## src/rtl/rf_arb_pkg.sv

```systemverilog
// Shared constants and state encoding for the register-file access arbiter.
package rf_arb_pkg;
  localparam int DATA_W = 32;
  localparam int ADDR_W = 3;

  typedef enum logic [1:0] {
    IDLE   = 2'b00,
    ACCESS = 2'b01,
    RESP   = 2'b10
  } state_t;

  localparam logic REQ0 = 1'b0;
  localparam logic REQ1 = 1'b1;
endpackage

```

## src/rtl/rr_arb2.sv

```systemverilog
// Two-way combinational winner pick. Define RF_ARB_FIXED_PRIO_EN for fixed
// priority (req0 always wins); default build is round-robin on last_grant.
module rr_arb2
  import rf_arb_pkg::*;
(
  input  logic req0,
  input  logic req1,
  input  logic last_grant,
  output logic winner
);
`ifdef RF_ARB_FIXED_PRIO_EN
  logic unused_last_grant;
  assign unused_last_grant = last_grant;

  always_comb begin
    winner = req0 ? REQ0 : (req1 ? REQ1 : REQ0);
  end
`else
  always_comb begin
    if (req0 && req1) begin
      winner = ~last_grant;
    end else if (req1) begin
      winner = REQ1;
    end else begin
      winner = REQ0;
    end
  end
`endif
endmodule

```

## src/rtl/rf_access_arbiter.sv

```systemverilog
// Shares one write port and one read port of an 8x32 register file between
// two req/ack masters. Arbitration policy is set inside rr_arb2.
module rf_access_arbiter #(
  parameter int DATA_W = rf_arb_pkg::DATA_W,
  parameter int ADDR_W = rf_arb_pkg::ADDR_W
) (
  input  logic              clk,
  input  logic              reset_n,
  input  logic              req0,
  input  logic              req1,
  input  logic              we0,
  input  logic              we1,
  input  logic [ADDR_W-1:0] addr0,
  input  logic [ADDR_W-1:0] addr1,
  input  logic [DATA_W-1:0] wdata0,
  input  logic [DATA_W-1:0] wdata1,
  output logic              ack0,
  output logic              ack1,
  output logic [DATA_W-1:0] rdata,
  output logic              busy,
  output logic [ADDR_W-1:0] rf_wAddr,
  output logic [DATA_W-1:0] rf_wData,
  output logic              rf_we,
  output logic [ADDR_W-1:0] rf_rAddr,
  input  logic [DATA_W-1:0] rf_rData
);
  import rf_arb_pkg::*;

  state_t              state_reg;
  logic                win_reg;
  logic                we_reg;
  logic [ADDR_W-1:0]   addr_reg;
  logic [DATA_W-1:0]   wdata_reg;
  logic                last_grant_reg;
  logic                pick;

  rr_arb2 u_rr_arb2 (
    .req0       (req0),
    .req1       (req1),
    .last_grant (last_grant_reg),
    .winner     (pick)
  );

  // Outputs are registered, so the port activity decided in a state becomes
  // visible in the following cycle: rf ports in the cycle after ACCESS,
  // ack/rdata in the cycle after RESP.
  always_ff @(posedge clk) begin
    if (!reset_n) begin
      state_reg      <= IDLE;
      ack0           <= 1'b0;
      ack1           <= 1'b0;
      rf_we          <= 1'b0;
      rf_wAddr       <= '0;
      rf_wData       <= '0;
      rf_rAddr       <= '0;
      rdata          <= '0;
      busy           <= 1'b0;
      last_grant_reg <= REQ1;
      win_reg        <= REQ0;
      we_reg         <= 1'b0;
      addr_reg       <= '0;
      wdata_reg      <= '0;
    end else begin
      ack0  <= 1'b0;
      ack1  <= 1'b0;
      rf_we <= 1'b0;
      case (state_reg)
        IDLE: begin
          if (req0 || req1) begin
            win_reg   <= pick;
            we_reg    <= (pick == REQ1) ? we1 : we0;
            addr_reg  <= (pick == REQ1) ? addr1 : addr0;
            wdata_reg <= (pick == REQ1) ? wdata1 : wdata0;
            state_reg <= ACCESS;
            busy      <= 1'b1;
          end
        end
        ACCESS: begin
          if (we_reg) begin
            rf_we    <= 1'b1;
            rf_wAddr <= addr_reg;
            rf_wData <= wdata_reg;
          end else begin
            rf_rAddr <= addr_reg;
          end
          state_reg <= RESP;
        end
        RESP: begin
          if (!we_reg) begin
            rdata <= rf_rData;
          end
          ack0           <= (win_reg == REQ0);
          ack1           <= (win_reg == REQ1);
          last_grant_reg <= win_reg;
          state_reg      <= IDLE;
          busy           <= 1'b0;
        end
        default: begin
          state_reg <= IDLE;
          busy      <= 1'b0;
        end
      endcase
    end
  end
endmodule

```

## config.mk

```make
export PLATFORM = asap7
export DESIGN_NAME = rf_access_arbiter
export DESIGN_NICKNAME = d
export VERILOG_FILES = /design/src/rtl/rf_arb_pkg.sv /design/src/rtl/rr_arb2.sv /design/src/rtl/rf_access_arbiter.sv
export SDC_FILE = /design/constraint.sdc
export NUM_CORES = 1
export LEC_CHECK = 0
export BUFFER_PORTS_ARGS = -buffer_cell BUFx2_ASAP7_75t_R
export CAP_MARGIN = 20
export CORE_MARGIN = 1
export CORE_UTILIZATION = 30
export CORNER = TC
export CTS_CLUSTER_SIZE = 12
export DETAILED_ROUTE_END_ITERATION = 8
export PLACE_DENSITY = 0.55
export SLEW_MARGIN = 40
export SYNTH_ARGS = -nofsm -noshare
export SYNTH_HDL_FRONTEND = slang
export SYNTH_SLANG_ARGS = --single-unit
```

## constraint.sdc

```tcl
# times in ps, capacitances in fF
create_clock -name clk -period 239 [get_ports clk]
set_input_delay 11.95 -clock clk [delete_from_list [all_inputs] [get_ports clk]]
set_output_delay 11.95 -clock clk [all_outputs]
set_load 1 [all_outputs]
```

Word level (Yosys, flattened, before mapping)
Index checks and enable logic that the tools add are counted.
{"block": "word_totals", "regBits": 114, "latch_bits": 0, "ram_bits": 0, "rom_bits": 0, "in_bits": 108, "output_inout_bits": 74, "elab_cells": 41, "n_memories": 0}
{"block": "op_classes", "addsub": 0, "multipliers": 0, "div": 0, "magnitude_cmp": 0, "n_eq_ne": 3, "n_shift": 0, "muxes": 10, "bitwise": 4, "reduce_logical": 10}
{"cell": "2-to-1 mux 32 bit", "count": 1}
{"cell": "AND reduction 2 bit", "count": 7}
{"cell": "2-to-1 mux 1 bit", "count": 5}
{"cell": "inverter 1 bit", "count": 4}
{"cell": "one-hot mux 2 bit (2 select lines)", "count": 1}
{"cell": "2-to-1 mux 3 bit", "count": 1}
{"cell": "equality test 2 x 1 -> 1 bit (second input constant)", "count": 1}
{"cell": "equality test 2 bit (second input constant)", "count": 1}
{"cell": "zero test 2 bit", "count": 1}
{"cell": "2-to-1 mux 2 bit", "count": 1}
{"cell": "inequality test 2 bit (second input constant)", "count": 1}
{"cell": "one-hot mux 1 bit (2 select lines)", "count": 1}
{"cell": "logical AND 1 bit", "count": 1}
{"cell": "logical OR 1 bit", "count": 1}

Logic depth before layout (Yosys ltp)
{"block": "depth", "word_depth": 3, "ltp_mapped": 6, "ltp_nobuf": 4}

Modules after synthesis
From an unflattened synthesis, not the netlist that was laid out.
{"block": "unflattened", "cells_unflattened": 590, "area_unflattened_um2": 75.291}
{"module": "rf_access_arbiter", "instances": 1, "cells_each": 588, "area_each_um2": 75.116, "seq_area_each_um2": 33.242}
{"module": "rr_arb2", "instances": 1, "cells_each": 2, "area_each_um2": 0.175, "seq_area_each_um2": 0.000}

Least setup slack after synthesis
OpenSTA, ideal clock, no wires.
{"block": "synth_timing", "path_type": "reg2reg", "from": "register state_reg[0]", "to": "register rdata[11]", "setup_ps": 20.1, "arrival_time_ps": 208.4, "t_required_ps": 218.9, "setup_slack_ps": 10.5, "stages_incl_launch_ff": 7, "path_buffers": 2, "synth_period_minus_slack_ps": 228.5, "path_cell_list": "DFFHQNx1 > INVx2 > OR3x1 > BUFx3 > BUFx4f > NAND2x1 > OA211x2"}
{"block": "synth_via", "elab_chain_len": 2}
{"element": "from (decl)", "line": "rf_access_arbiter.sv:29", "source": "state_t state_reg;"}
{"element": "from (signal assigned)", "line": "rf_access_arbiter.sv:49", "source": "state_reg <= IDLE;"}
{"element": "from (signal assigned)", "line": "rf_access_arbiter.sv:74", "source": "state_reg <= ACCESS;"}
{"element": "from (signal assigned)", "line": "rf_access_arbiter.sv:86", "source": "state_reg <= RESP;"}
{"element": "equality test 2 bit", "line": "rf_access_arbiter.sv:67", "source": "case (state_reg)"}
{"element": "AND reduction 2 bit (no line)"}
{"element": "to (signal assigned)", "line": "rf_access_arbiter.sv:90", "source": "rdata <= rf_rData;"}
{"element": "to (decl)", "line": "rf_access_arbiter.sv:19", "source": "output logic [DATA_W-1:0] rdata,"}
Every way passes these cells.
A chain may end at the register's enable or synchronous reset.

Worst setup path in the final report
{"block": "layout_timing", "from": "register state_reg[1]", "to": "register wdata_reg[20]"}
{"block": "layout_via", "elab_chain_len": 2}
{"element": "zero test 2 bit", "line": "rf_access_arbiter.sv:67"}
{"element": "AND reduction 2 bit (no line)"}
{"element": "to (signal assigned)", "line": "rf_access_arbiter.sv:73", "source": "wdata_reg <= (pick == REQ1) ? wdata1 : wdata0;"}
{"element": "to (decl)", "line": "rf_access_arbiter.sv:33", "source": "logic [DATA_W-1:0] wdata_reg;"}
Every way passes these cells.

==> impl_table.tex <==
\begin{tabular}{lr}
\hline
Metric & Value \\
\hline
\multicolumn{2}{l}{\textbf{Timing}} \\
\quad Worst clock skew & 4.869 ps \\
\quad Worst slew pin tran & about 120 ps \\
\quad Setup ws final & between 9 and 10 ps \\
\quad Unrepaired setup endpoints after global routing & no \\
\quad Max frequency & about 4.3 GHz \\
\quad Post-layout minimum cycle time & around 230 ps \\
\quad Hold slack final & approximately 4 ps \\
\quad Final setup vio count & 0 \\
\quad Period utilization & a little over nine tenths \\
\quad Setup tns final & 0 ps \\
\quad Pins over their slew limit & 0 \\
\quad Slew Limit Headroom & 61.32\% \\
\quad Final Hold Fails & 0 \\
\multicolumn{2}{l}{\textbf{Clock tree}} \\
\quad H-tree Lvls & 4 \\
\quad Clock transition at path regs & between 10 and 15 ps \\
\quad Clock tree from TritonCTS & done \\
\quad Number of buffers added by the clock tree synthesis step & 17 \\
\quad Number of clock sinks & roughly 110 \\
\quad Clock Path Buffers & 2 \\
\quad Later-pin clock latency in the skew report & between 80 and 90 ps \\
\quad Clk Tree Root Cell & BUFx4\_ASAP7\_75t\_R \\
\quad Count of buffers added by post-CTS timing repair for setup & 0 \\
\multicolumn{2}{l}{\textbf{Routing}} \\
\quad Drt first pass iters & 4 \\
\quad Number of nets with antenna violations after detailed routing & 0 \\
\quad Remaining routing DRC violations & 0 \\
\quad Vias & between 6000 and 7000 \\
\quad DR iter-0 viols & between 200 and 250 \\
\quad Final routed wirelength across all metal layers & about 1800 µm \\
\quad Vias per inst & between 6 and 7 \\
\quad Detail-routed net length per standard cell & 1.859 µm \\
\multicolumn{2}{l}{\textbf{Final layout}} \\
\quad Core utilization of the finished layout & between 40 and 50\% \\
\quad Non-Filler Instances & 987 \\
\quad Net count reported at finish & 971 \\
\quad Layout overhead on the synthesized area & 44.56\% \\
\quad Fraction of layout cells with a size suffix above 1 & 60.91\% \\
\quad Inserted Diodes & 0 \\
\multicolumn{2}{l}{\textbf{Floorplanning}} \\
\quad Number of placed I/O pins & roughly 180 \\
\quad Horizontal die dimension & roughly 17 µm \\
\quad Row count & 56 \\
\quad Placeable core region & between 200 and 250 µm² \\
\quad Die height & around 17 µm \\
\quad Starting Density & between 30 and 40\% \\
\quad Area enclosed by the die boundary & $\sim$300 µm² \\
\multicolumn{2}{l}{\textbf{Power}} \\
\quad Relative contribution of sequential cells to total power & around two fifths \\
\quad Design internal power & between 1 and 1.5 mW \\
\quad Largest voltage drop on the vdd net & about 5.6 mV \\
\quad Clock network fraction of design power & 43.6\% \\
\quad Static Leak & 96.51 nW \\
\quad Switching fraction of total power & between 20\% and 30\% \\
\quad Total power per unit cell area & between 15000 and 20000 mW/mm² \\
\quad Part of the power in combinational logic & 16.4\% \\
\quad Power dissipated by switching net loads & roughly 0.38 mW \\
\multicolumn{2}{l}{\textbf{Critical path}} \\
\quad CP bufs+invs & 2 \\
\quad CP Launch Type & register \\
\quad Logic depth of the worst register-to-register path & 6 \\
\quad Critical path peak fanout & 36 \\
\quad Setup crit end kind & register \\
\quad Required time reported for the critical path endpoint & 314 ps \\
\quad Worst path arrival time & slightly above 300 ps \\
\quad Cells along the critical path & AND2x4 > OAI21x1 > BUFx6f > AO221x1 > BUFx2 > OA211x2 \\
\quad FF-to-FF Start & state\_reg[1]\$\_SDFFE\_PN0P\_ \\
\quad Top Family by Delay on Critical Path & compound AO/OA/AOI/OAI gates \\
\quad Slowest-stage cell, CP & DFFHQNx1\_ASAP7\_75t\_R \\
\quad Category of the critical setup timing path & register to register \\
\quad Peak per-stage delay on the critical path & 64 ps \\
\quad Critical Path Start & state\_reg[1]\$\_SDFFE\_PN0P\_ \\
\quad Number of stages on the worst setup path & 6 \\
\multicolumn{2}{l}{\textbf{Synth}} \\
\quad Async set or reset register ratio after synthesis & 0\% \\
\quad Dominant synthesized flop cell & DFFHQNx1\_ASAP7\_75t\_R \\
\quad Portion of synthesized cell area occupied by the leading cell type & a little under half \\
\quad Post-synthesis instance area & 70.87 µm² \\
\quad Synthesis Warnings & 1 \\
\quad Unique masters post-synth & 20 \\
\quad Part of the Yosys area used for sequential elements & a little under half \\
\quad Cell with the most instances after synthesis & INVx1\_ASAP7\_75t\_R \\
\quad Biggest area consumer among synthesized cells & DFFHQNx1\_ASAP7\_75t\_R \\
\quad Post-synth net total & between 600 and 700 \\
\quad Leading post-synthesis cells by instance count & INVx1\_ASAP7\_75t\_R (115), DFFHQNx1\_ASAP7\_75t\_R (114), OA211x2\_ASAP7\_75t\_R (107) \\
\quad Area contributors post-synth & DFFHQNx1\_ASAP7\_75t\_R (47\%), OA211x2\_ASAP7\_75t\_R (18\%), NAND2x1\_ASAP7\_75t\_R (8.9\%) \\
\quad Mean area per synthesized cell & roughly 0.13 µm² \\
\quad Number of standard cells after synthesis & around 540 \\
\quad Total of flip-flops plus latches after synthesis & about 110 \\
\multicolumn{2}{l}{\textbf{Placed design}} \\
\quad Placer congestion estimate & around 0.54 \\
\quad Port Buf Inserts & approximately 180 \\
\quad Worst setup timing slack at the placement stage & 11.77 ps \\
\quad Number of placed instances, taps included & just over 800 \\
\quad Estimated wirelength of the detail-placed design & 1236 µm \\
\multicolumn{2}{l}{\textbf{Global routing}} \\
\quad Grt ovf & 0 \\
\quad GRT Overall Usage & under 10\% \\
\quad Pin count of the biggest net entering global routing & 41 \\
\quad Number of global-route vias before repair & between 5000 and 6000 \\
\quad Wire length of the first global-routing pass & 2839 µm \\
\multicolumn{2}{l}{\textbf{Job}} \\
\quad Max Cap Viol & 0 \\
\multicolumn{2}{l}{\textbf{Run status}} \\
\quad Outcome & complete, no violations \\
\multicolumn{2}{l}{\textbf{Worst hold path}} \\
\quad Type of the tightest min-delay check & input pin to register \\
\quad Min-Delay Path Depth & 4 \\
\quad Start point of the worst hold path & wdata1[22] \\
\hline
\end{tabular}
==> worst reg2reg max path: cells and delay by family (launching register included) <==
family	cells	stage delay [ps]
AO/OA/AOI/OAI	3	84
flip-flops	1	64
AND/OR/NAND/NOR	1	26
buffers and inverters	2	50
==> layer usage <==
layer  routed length (µm)  track usage [%]
M4                    241            4.242
M6                      0                0
M3                    810            13.04
M5                     50            1.799
M2                    733            16.54
M7                      0                0
==> final cells by class <==
type,instances,area (µm²)
Clock buffer,27,5.438
Clock inverter,4,0.3208
Fill cell,1126,129.4
Inverter,116,5.088
Multi-Input combinational cell,269,29.00
Sequential cell,114,33.24
Tap cell,112,3.266
Timing Repair Buffer,345,26.10
==> cell usage in the layout (no fill, tap or decap) <==
cell,n
INVx3_ASAP7_75t_R,3
OAI21x1_ASAP7_75t_R,1
AND3x1_ASAP7_75t_R,3
AO21x1_ASAP7_75t_R,3
AND2x4_ASAP7_75t_R,1
DFFHQNx1_ASAP7_75t_R,114
AO21x2_ASAP7_75t_R,2
BUFx2_ASAP7_75t_R,330
AND2x2_ASAP7_75t_R,39
AO221x1_ASAP7_75t_R,30
BUFx10_ASAP7_75t_R,22
NAND2x1_ASAP7_75t_R,72
BUFx4f_ASAP7_75t_R,2
INVx5_ASAP7_75t_R,1
OR3x1_ASAP7_75t_R,2
INVx2_ASAP7_75t_R,1
BUFx4_ASAP7_75t_R,1
INVx1_ASAP7_75t_R,115
OA211x2_ASAP7_75t_R,107
AND4x1_ASAP7_75t_R,2
OA21x2_ASAP7_75t_R,1
BUFx6f_ASAP7_75t_R,8
BUFx24_ASAP7_75t_R,2
BUFx3_ASAP7_75t_R,7
AO221x2_ASAP7_75t_R,6
==> final timing paths <==
check,end,slack [ps]
setup / recovery,wdata_reg[20]$_SDFFE_PN0P_,9
hold reg to reg,ack0$_SDFF_PN0_,53
hold / removal,wdata_reg[22]$_SDFFE_PN0P_,4
setup reg to reg,wdata_reg[20]$_SDFFE_PN0P_,9
==> kinds of logic (layout without fill, tap and decap cells) <==
kind of cell,Yosys count,in the layout,share of synthesized area [%]
buffers and inverters,160,492,12.32
AND/OR/NAND/NOR,119,119,14.81
flip-flops,114,114,46.90
AO/OA/AOI/OAI,149,150,25.96
==> through the flow <==
stage	total power, mW	area [µm²]
floorplan	0.8327	70.87
global placement	0.8990	85.76
detailed placement	0.9013	85.76
CTS	1.651	101.4
global route	1.692	102.5
finish	1.645	102.5
==> power by group through the flow <==
stage          Combinational (mW)  Sequential, mW  Clock [mW]
2_1_floorplan               0.161           0.672           0
3_3_place_gp                0.225           0.674           0
3_5_place_dp                0.227           0.674           0
4_1_cts                     0.266           0.658       0.727
5_1_grt                     0.285           0.659       0.748
6_report                    0.270           0.658       0.717
==> what timing repair did <==
item	CTS	global route
hold buffers	135	12
setup endpoints to repair	0	7
gates resized for setup	0	4
hold endpoints to repair	69	12
(Power assumes the default switching activity.)
